$ cat src/rtl/pps_pkg.sv
// Shared state encoding and default parameter values for the PPS period meter.
package pps_pkg;

    typedef enum logic [1:0] {
        IDLE    = 2'd0,
        MEASURE = 2'd1,
        LOST    = 2'd2
    } pps_state_t;

    localparam int unsigned DEF_CNT_W       = 32;
    localparam int unsigned DEF_SYNC_STAGES = 2;
    localparam logic [31:0] DEF_TIMEOUT_CYC = 32'd15_000_000;
    localparam int unsigned DEF_TOL         = 16;
    localparam int unsigned DEF_LOCK_N      = 4;

endpackage

$ cat src/rtl/pps_sync_edge.sv
// Brings an asynchronous pulse into the clk domain and emits a registered
// one-cycle strobe on each rising edge of the synchronized level.
module pps_sync_edge
    import pps_pkg::*;
#(
    parameter int unsigned SYNC_STAGES = DEF_SYNC_STAGES
) (
    input  logic clk,
    input  logic rst,
    input  logic async_in,
    output logic edge_out
);

    logic [SYNC_STAGES-1:0] sync_q;
    logic                   last_q;
    logic                   edge_q;

    always_ff @(posedge clk) begin
        if (rst) begin
            sync_q <= '0;
            last_q <= 1'b0;
            edge_q <= 1'b0;
        end else begin
            sync_q <= {sync_q[SYNC_STAGES-2:0], async_in};
            last_q <= sync_q[SYNC_STAGES-1];
            edge_q <= sync_q[SYNC_STAGES-1] & ~last_q;
        end
    end

    assign edge_out = edge_q;

endmodule

$ cat src/rtl/pps_period_meter.sv
// Measures clk cycles between PPS rising edges, tracks lock/timeout and hands
// each period word to a consumer through a one-entry valid/ready slot.
module pps_period_meter
    import pps_pkg::*;
#(
    parameter int unsigned CNT_W       = DEF_CNT_W,
    parameter int unsigned SYNC_STAGES = DEF_SYNC_STAGES,
    parameter logic [31:0] TIMEOUT_CYC = DEF_TIMEOUT_CYC,
    parameter int unsigned TOL         = DEF_TOL,
    parameter int unsigned LOCK_N      = DEF_LOCK_N
) (
    input  logic             clk,
    input  logic             rst,
    input  logic             pps_in,
    output logic [CNT_W-1:0] period,
    output logic             period_valid,
    input  logic             period_ready,
    output logic             locked,
    output logic             timeout,
    output logic             overrun,
    input  logic             overrun_clr
);

    localparam int unsigned      LCW      = $clog2(LOCK_N + 1);
    localparam logic [CNT_W-1:0] TO_VAL   = CNT_W'(TIMEOUT_CYC);
    localparam logic [CNT_W:0]   TOL_VAL  = (CNT_W+1)'(TOL);
    localparam logic [LCW-1:0]   LOCK_VAL = LCW'(LOCK_N);

    function automatic logic [CNT_W-1:0] sat_inc(input logic [CNT_W-1:0] v);
        return (&v) ? v : v + CNT_W'(1);
    endfunction

    function automatic logic [CNT_W:0] abs_diff(input logic [CNT_W-1:0] a,
                                                input logic [CNT_W-1:0] b);
        logic signed [CNT_W:0] d;
        d = $signed({1'b0, a}) - $signed({1'b0, b});
        return d[CNT_W] ? $unsigned(-d) : $unsigned(d);
    endfunction

    logic             edge_s;
    pps_state_t       state_q, state_d;
    logic [CNT_W-1:0] cnt_q, cnt_d;
    logic [CNT_W-1:0] period_q, period_d;
    logic             valid_q, valid_d;
    logic             overrun_q, overrun_d;
    logic             locked_q, locked_d;
    logic             timeout_q, timeout_d;
    logic [LCW-1:0]   lock_cnt_q, lock_cnt_d;
    logic [CNT_W-1:0] prev_q, prev_d;
    logic             seeded_q, seeded_d;
    logic             accept;
    logic             result;
    logic [CNT_W:0]   diff;

    pps_sync_edge #(
        .SYNC_STAGES(SYNC_STAGES)
    ) u_sync_edge (
        .clk     (clk),
        .rst     (rst),
        .async_in(pps_in),
        .edge_out(edge_s)
    );

    always_comb begin
        state_d    = state_q;
        cnt_d      = cnt_q;
        period_d   = period_q;
        valid_d    = valid_q;
        overrun_d  = overrun_q;
        locked_d   = locked_q;
        timeout_d  = 1'b0;
        lock_cnt_d = lock_cnt_q;
        prev_d     = prev_q;
        seeded_d   = seeded_q;
        result     = 1'b0;
        accept     = valid_q & period_ready;
        diff       = abs_diff(cnt_q, prev_q);

        if (accept) begin
            valid_d = 1'b0;
        end
        if (overrun_clr) begin
            overrun_d = 1'b0;
        end

        case (state_q)
            IDLE, LOST: begin
                // A first edge only starts the count; no previous result exists.
                if (edge_s) begin
                    state_d  = MEASURE;
                    cnt_d    = CNT_W'(1);
                    seeded_d = 1'b0;
                end
            end
            MEASURE: begin
                if (edge_s) begin
                    cnt_d  = CNT_W'(1);
                    result = 1'b1;
                end else begin
                    cnt_d = sat_inc(cnt_q);
                    if (cnt_q == TO_VAL) begin
                        state_d    = LOST;
                        timeout_d  = 1'b1;
                        lock_cnt_d = '0;
                        locked_d   = 1'b0;
                    end
                end
            end
            default: begin
                state_d = IDLE;
            end
        endcase

        if (result) begin
            if (!valid_q || accept) begin
                period_d = cnt_q;
                valid_d  = 1'b1;
            end else begin
                overrun_d = 1'b1;
            end
            // Lock tracking sees every result, including ones dropped above.
            prev_d = cnt_q;
            if (!seeded_q) begin
                seeded_d   = 1'b1;
                lock_cnt_d = '0;
                locked_d   = 1'b0;
            end else if (diff <= TOL_VAL) begin
                lock_cnt_d = (lock_cnt_q == LOCK_VAL) ? lock_cnt_q : lock_cnt_q + LCW'(1);
                locked_d   = (lock_cnt_d == LOCK_VAL);
            end else begin
                lock_cnt_d = '0;
                locked_d   = 1'b0;
            end
        end
    end

    always_ff @(posedge clk) begin
        if (rst) begin
            state_q    <= IDLE;
            cnt_q      <= '0;
            period_q   <= '0;
            valid_q    <= 1'b0;
            overrun_q  <= 1'b0;
            locked_q   <= 1'b0;
            timeout_q  <= 1'b0;
            lock_cnt_q <= '0;
            prev_q     <= '0;
            seeded_q   <= 1'b0;
        end else begin
            state_q    <= state_d;
            cnt_q      <= cnt_d;
            period_q   <= period_d;
            valid_q    <= valid_d;
            overrun_q  <= overrun_d;
            locked_q   <= locked_d;
            timeout_q  <= timeout_d;
            lock_cnt_q <= lock_cnt_d;
            prev_q     <= prev_d;
            seeded_q   <= seeded_d;
        end
    end

    assign period       = period_q;
    assign period_valid = valid_q;
    assign locked       = locked_q;
    assign timeout      = timeout_q;
    assign overrun      = overrun_q;

endmodule

$ cat config.mk
export PLATFORM = ihp-sg13g2
export DESIGN_NAME = pps_period_meter
export DESIGN_NICKNAME = d
export VERILOG_FILES = /design/src/rtl/pps_pkg.sv /design/src/rtl/pps_sync_edge.sv /design/src/rtl/pps_period_meter.sv
export SDC_FILE = /design/constraint.sdc
export NUM_CORES = 1
export LEC_CHECK = 0
export ABC_AREA = 1
export BUFFER_PORTS_ARGS = -buffer_cell sg13g2_buf_2
export CAP_MARGIN = 20
export CORE_MARGIN = 20
export CORE_UTILIZATION = 55
export DETAILED_ROUTE_END_ITERATION = 10
export GPL_TIMING_DRIVEN = 0
export HOLD_SLACK_MARGIN = 0.15
export PLACE_DENSITY = 0.81
export SETUP_SLACK_MARGIN = 0.02
export SKIP_CTS_REPAIR_TIMING = 1
export SLEW_MARGIN = 20
export SYNTH_ARGS = -nofsm -noshare
export SYNTH_HDL_FRONTEND = slang
export SYNTH_HIERARCHICAL = 1
export SYNTH_SLANG_ARGS = --single-unit
export TNS_END_PERCENT = 10
$ cat constraint.sdc
create_clock -name clk -period 3.9 [get_ports clk]
set_clock_uncertainty 0.2 [all_clocks]
set_input_delay 0.195 -clock clk [delete_from_list [all_inputs] [get_ports clk]]
set_output_delay 0.195 -clock clk [all_outputs]
set_load 0.01 [all_outputs]
==> results of run 1 <==
[registers in the layout (all words and copies together), names as in the netlist, 2 cells and up]
name                flops
period                 32
lock_cnt_q              3
state_q                 2
prev_q                 32
cnt_q                  32
u_sync_edge/sync_q      2
[per-layer routing]
layer | part of all wire (%) | vias up | track usage [%]
Metal1 | - | 3914 | -
Metal2 | 50 | 3616 | 25.8
Metal3 | 39 | 505 | 14.8
Metal4 | 11 | 10 | 0.144
Metal5 | 0.29 | - | 0
[power groups by stage]
stage	Combinational (mW)	Clock, mW	Sequential (mW)
after detailed placement	0.246	0	1.55
after global routing	0.345	1.00	1.54
final	0.318	0.954	1.54
after CTS	0.247	0.956	1.54
after floorplan	0.190	0	1.55
after global placement	0.231	0	1.55
[cell usage in the layout, fill, tap and decap left out, types with 2 or more instances in the layout]
cell,n
buf_1,161
nand2_1,156
inv_1,119
a21oi_1,119
tiehi,110
dfrbpq_1,107
nor2_1,91
o21ai_1,81
nand3_1,55
buf_2,50
dlygate4sd3_1,47
nand2_2,43
nor2_2,38
inv_2,30
xnor2_1,27
buf_16,19
nand2b_1,16
a22oi_1,16
nor2b_1,14
buf_8,7
nor3_1,7
xor2_1,7
nand4_1,7
a21oi_2,6
nor3_2,4
nor2b_2,4
buf_4,4
nand3b_1,3
nor4_1,3
dfrbpq_2,3
inv_4,2
a21o_1,2
and2_1,2
nand2b_2,2
[final cells by class]
type	count	area [um^2]	area share [%]
clock inverter	2	10.9	0.0640
timing repair buffer	227	2300	13.5
buffer	44	425	2.50
multi-input combinational	705	6440	37.9
clock buffer	17	749	4.40
tie	110	798	4.69
sequential	110	5390	31.7
inverter	150	894	5.26
[cell families after synthesis]
| group | count (synthesis) |
|---|---|
| AO/OA/AOI/OAI | 225 |
| XOR/XNOR | 34 |
| buffers and inverters | 194 |
| flip-flops | 110 |
| other | 2 |
| AND/OR/NAND/NOR | 446 |
[worst max-delay path: cells and delay by family (launching register included)]
kind / cells / cell delay, ns
compound gates: 1 / 0.12
simple gates: 29 / 2.04
buf+inv: 24 / 1.15
flops: 1 / 0.22
[how the worst max path moves through the flow]
| stage | slack, ns | to | startpoint |
|---|---|---|---|
| 3_3_place_gp | 0.24 | locked$_SDFFE_PP0P_ | cnt_q[0]$_SDFFE_PP0P_ |
| 2_1_floorplan | 0.66 | cnt_q[29]$_SDFFE_PP0P_ | cnt_q[1]$_SDFFE_PP0P_ |
| 3_5_place_dp | -0.01 | lock_cnt_q[1]$_SDFFE_PP0P_ | cnt_q[0]$_SDFFE_PP0P_ |
| 5_1_grt | -0.24 | cnt_q[0]$_SDFFE_PP0P_ | cnt_q[0]$_SDFFE_PP0P_ |
| 6_report | 0.03 | cnt_q[0]$_SDFFE_PP0P_ | cnt_q[0]$_SDFFE_PP0P_ |
| 4_1_cts | -0.04 | lock_cnt_q[1]$_SDFFE_PP0P_ | cnt_q[0]$_SDFFE_PP0P_ |
[stage by stage]
stage | utilization, % | setup WS (ns) | hold slack [ns] | TNS [ns] | std cells
global placement | 62.6 | 0.238 | 0.0315 | 0 | 1159
detailed placement | 63.7 | -0.0108 | 0.0486 | -0.0283 | 1193
finish | 75.4 | 0.0346 | 0.123 | 0 | 1365
global route | 75.4 | -0.243 | 0.155 | -6.76 | 1365
CTS | 67.1 | -0.0359 | -0.178 | -0.315 | 1212
floorplan | - | 0.664 | 0.0303 | 0 | 1119
==> reports/metrics.csv, run 1 <==
metric,value,unit
hold_start,cnt_q[19]$_SDFFE_PP0P_,
grt-ovfl-total,0,
drt-initial-drc-count,649,
p_leak,469,nW
drtPass1Iterations,5,
io_buffers,40,
drv_fanout,1,
insertion_delay,0.30,ns
grt_max_degree,17,
synth_flop_cell,dfrbpq_1,
rr_startpoint,cnt_q[0]$_SDFFE_PP0P_,
coreArea,22600,um^2
syn_to_final_growth,31.0,%
synthSimpleGateAreaFrac,28.6,%
start_util,57.6,%
post-route-period-util,99.1,%
reg2reg_to,cnt_q[0]$_SDFFE_PP0P_,
synth_compound_area_share,16.1,%
min_path_type,reg2reg,
run_status,"finished, violations left",
regToRegSetupSlack,0.03,ns
yosysUniqueCellTypes,33,
synthCells,1011,
p_seq_share,54.7,%
cp-end-kind,flip-flop,
track_usage,9.89,%
wirelength,32100,um
cp_slowest_cell,dfrbpq_2,
path_clk_slew,0.03,ns
ant_nets,0,
comb_power_share,11.3,%
p_clk_share,34.0,%
r2r_cells,54,
p_per_area,165,nW/um^2
setup_viol,0,
wl_per_cell,23.5,um
nWellTaps,0,
switching_power,0.531,mW
ir_drop,0.00483,V
ys_ff_latch,110,
drive_gt1_share,15.6,%
vias_per_cell,5.89,
swShare,18.9,%
relSlewSlack,82.4,%
route.metal4.wl,3480,um
min_to,cnt_q[19]$_SDFFE_PP0P_,
via_count,8045,
clockBufferDepth,2,
max_freq,259,MHz
placed_area,14400,um^2
yosysSeqAreaShare,41.5,%
htreeDepth,4,
route.detailed.drc,0,
cts_buffers,17,
num_io_pins,41,
violations,fanout limit,
diodes,0,
synth_warnings,4,
worst_setup_path_start_kind,flip-flop,
slew_viol_final,0,
max_stage_delay,0.22,ns
synth_top_cells_by_count,"181 x nand2_1, 124 x a21oi_1, 119 x inv_1",
wl_metal2,16000,um
synth_area_per_cell,12.8,um^2
die_w,194,um
rsz0062_at_grt,true,
synth.most_common_cell,nand2_1,
synth_xor_area_share,3.80,%
antenna_found_initial,0,
worst_pin_slew,0.442,ns
grt_pass1_wl,42500,um
cp.arrival,3.85,ns
grt_pass1_vias,6790,
fillers,988,
synth_area_leader_cell,dfrbpq_1,
die_area,37500,um^2
final_nets,1370,
drv_cap,0,
fin_crit,3.87,ns
synthMuxAreaShare,0,%
final_area,17000,um^2
cts_tree,done,
die_h,194,um
cts_sinks,110,
syn-cell-area,13000,um^2
hpwl,21300,um
synth.area.top_cells,"dfrbpq_1 41%, nand2_1 10%, a21oi_1 8.7%, o21ai_1 5.7%, nor2_1 5.4%",
required,3.89,ns
path_max_fanout,6,
power,2.81,mW
num_rows,39,
root_buffer,buf_8,
hold_depth,2,
path_class,reg2reg,
hold_viol,0,
synth_comb_area_leader,simple AND/OR/NAND/NOR gates,
route.metal3.wl,12600,um
internal_power,2.28,mW
gp_congestion,0.478,
yosys.area.top_type_share,41.5,%
(Power assumes the default switching activity.)
==> run 2, diff against run 1 <==
--- a/config.mk
+++ b/config.mk
@@ -9,14 +9,14 @@
 export BUFFER_PORTS_ARGS = -buffer_cell sg13g2_buf_2
 export CAP_MARGIN = 20
 export CORE_MARGIN = 20
-export CORE_UTILIZATION = 55
+export CORE_UTILIZATION = 62
 export DETAILED_ROUTE_END_ITERATION = 10
 export GPL_TIMING_DRIVEN = 0
 export HOLD_SLACK_MARGIN = 0.15
-export PLACE_DENSITY = 0.81
+export PLACE_DENSITY = 0.89
 export SETUP_SLACK_MARGIN = 0.02
 export SKIP_CTS_REPAIR_TIMING = 1
-export SLEW_MARGIN = 20
+export SLEW_MARGIN = 10
 export SYNTH_ARGS = -nofsm -noshare
 export SYNTH_HDL_FRONTEND = slang
 export SYNTH_HIERARCHICAL = 1
==> run 2 against run 1 <==
Against the previous run: count of clock-buffer cells in the layout stayed put; the run ends with fanout limit, setup timing unresolved; fmax is 7.9% lower; largest power group unchanged; largest cell class unchanged; core utilization is 7.5 points higher.
==> reports/metrics.csv, run 2 (synthesized netlist as in run 1, its figures left out) <==
metric,value,unit,change
via_count,8438,,"was 8,045"
ir_drop,0.00307,V,was 0.00483 V
worst_setup_path_start_kind,flip-flop,,unchanged
crit_family,simple AND/OR/NAND/NOR gates,,unchanged
min_path_type,reg2reg,,unchanged
slew_viol_final,0,,unchanged
hpwl,20700,um,"was 21,300 um"
nWellTaps,0,,unchanged
final_area,16800,um^2,"was 17,000 um^2"
die_area,34100,um^2,"was 37,500 um^2"
io_buffers,40,,unchanged
wl_metal2,16500,um,"was 16,000 um"
hold_depth,2,,unchanged
cts_sinks,110,,unchanged
route.detailed.drc,0,,unchanged
fillers,658,,was 988
hold_viol,0,,unchanged
cp.arrival,4.16,ns,was 3.85 ns
max_freq,238,MHz,was 259 MHz
placed_area,14400,um^2,unchanged
worst_slack,-0.299,ns,was 0.0346 ns
route.metal3.wl,12800,um,"was 12,600 um"
worst_pin_slew,0.443,ns,was 0.442 ns
antenna_found_initial,0,,unchanged
final_util,82.9,%,was 75.4%
violations,"fanout limit, setup timing",,was fanout limit
max_stage_delay,0.22,ns,about the same
grt_pass1_vias,6908,,"was 6,790"
drt-initial-drc-count,840,,was 649
min_to,cnt_q[20]$_SDFFE_PP0P_,,was cnt_q[19]$_SDFFE_PP0P_
setup_viol,35,,was 0
path_clk_slew,0.03,ns,about the same
reg2reg_to,cnt_q[28]$_SDFFE_PP0P_,,was cnt_q[0]$_SDFFE_PP0P_
hold_start,cnt_q[20]$_SDFFE_PP0P_,,was cnt_q[19]$_SDFFE_PP0P_
die_w,185,um,was 194 um
regToRegSetupSlack,-0.30,ns,was 0.03 ns
post-route-period-util,108,%,was 99.1%
start_util,64.3,%,was 57.6%
rsz0062_at_grt,true,,unchanged
vias_per_cell,6.37,,was 5.89
rr_startpoint,cnt_q[0]$_SDFFE_PP0P_,,unchanged
route.metal4.wl,5720,um,was 3480 um
power,2.83,mW,was 2.81 mW
layout_commonest_cell,nand2_1,,was buf_1
cp_slowest_cell,dfrbpq_2,,unchanged
ant_nets,0,,unchanged
insertion_delay,0.30,ns,about the same
track_usage,10.7,%,was 9.89%
drtPass1Iterations,5,,unchanged
most-common-layout-cells,"155 x nand2_1, 121 x buf_1, 119 x inv_1",,"was 161 x buf_1, 156 x nand2_1, 119 x inv_1, 119 x a21oi_1, 110 x tiehi"
cp-end-kind,flip-flop,,unchanged
critPathBufInv,24,,unchanged
coreArea,20200,um^2,"was 22,600 um^2"
root_buffer,buf_8,,unchanged
p_per_area,169,nW/um^2,was 165 nW/um^2
diodes,0,,unchanged
htreeDepth,4,,unchanged
grt_pass1_wl,42500,um,about the same
syn_to_final_growth,29.0,%,was 31.0%
wirelength,35100,um,"was 32,100 um"
drv_cap,0,,unchanged
die_h,185,um,was 194 um
path_class,reg2reg,,unchanged
wl_per_cell,26.5,um,was 23.5 um
relSlewSlack,82.3,%,was 82.4%
num_io_pins,41,,unchanged
p_leak,368,nW,was 469 nW
grt_max_degree,17,,unchanged
required,3.86,ns,was 3.89 ns
drv_fanout,1,,unchanged
grt-ovfl-total,0,,unchanged
num_rows,37,,was 39
drive_gt1_share,16.5,%,was 15.6%
cts_tree,done,,unchanged
fin_crit,4.20,ns,was 3.87 ns
run_status,"finished, violations left",,unchanged
r2r_cells,54,,unchanged
path_max_fanout,8,,was 6
final_nets,1329,,"was 1,370"
cts_buffers,17,,unchanged
clockBufferDepth,2,,unchanged
gp_congestion,0.484,,was 0.478
[run 2: worst max path at each step]
stage,startpoint,end,slack (ns),cells after the start
6_report,cnt_q[0]$_SDFFE_PP0P_,cnt_q[28]$_SDFFE_PP0P_,-0.30,54
4_1_cts,cnt_q[0]$_SDFFE_PP0P_,cnt_q[14]$_SDFFE_PP0P_,-0.11,54
2_1_floorplan,cnt_q[1]$_SDFFE_PP0P_,cnt_q[29]$_SDFFE_PP0P_,0.66,53
3_5_place_dp,cnt_q[0]$_SDFFE_PP0P_,cnt_q[26]$_SDFFE_PP0P_,-0.07,54
5_1_grt,cnt_q[1]$_SDFFE_PP0P_,cnt_q[28]$_SDFFE_PP0P_,-0.51,54
3_3_place_gp,cnt_q[0]$_SDFFE_PP0P_,locked$_SDFFE_PP0P_,0.27,44
[run 2: area by class of cell]
cell class	count	area, um^2	area share [%]
clock buffer	17	749	4.47
clock inverter	2	10.9	0.0650
multi-input combinational	705	6480	38.7
tie	110	798	4.77
sequential	110	5390	32.2
inverter	150	887	5.30
timing repair buffer	186	2020	12.0
buffer	44	419	2.50
[run 2: worst register-to-register path: cells and delay by family (launching register included)]
kind	cells	stage delay (ns)
AND/OR/NAND/NOR	29	2.29
flip-flops	1	0.22
AO/OA/AOI/OAI	1	0.04
buffers and inverters	24	1.32
[run 2: where the power goes]
part           switching (mW)  total, mW  internal (mW)
Clock                   0.344      0.961          0.616
Combinational           0.203      0.331          0.128
Sequential            0.00296       1.54           1.53
[run 2: stage by stage]
step / worst slack, ns / setup TNS [ns] / std cells / hold WS [ns]
2_1_floorplan: 0.664 / 0 / 1119 / 0.0303
3_3_place_gp: 0.265 / 0 / 1159 / 0.0323
3_5_place_dp: -0.0709 / -1.28 / 1193 / 0.0343
4_1_cts: -0.109 / -2.29 / 1212 / -0.164
5_1_grt: -0.510 / -15.63 / 1324 / 0.144
6_report: -0.299 / -7.81 / 1324 / 0.128
[run 2: metal layers]
layer | vias up | track usage (%) | part of all wire, %
Metal2 | 3783 | 27.4 | 47
Metal5 | - | 0 | 0.37
Metal3 | 801 | 16.0 | 36
Metal1 | 3818 | - | -
Metal4 | 36 | 0.850 | 16
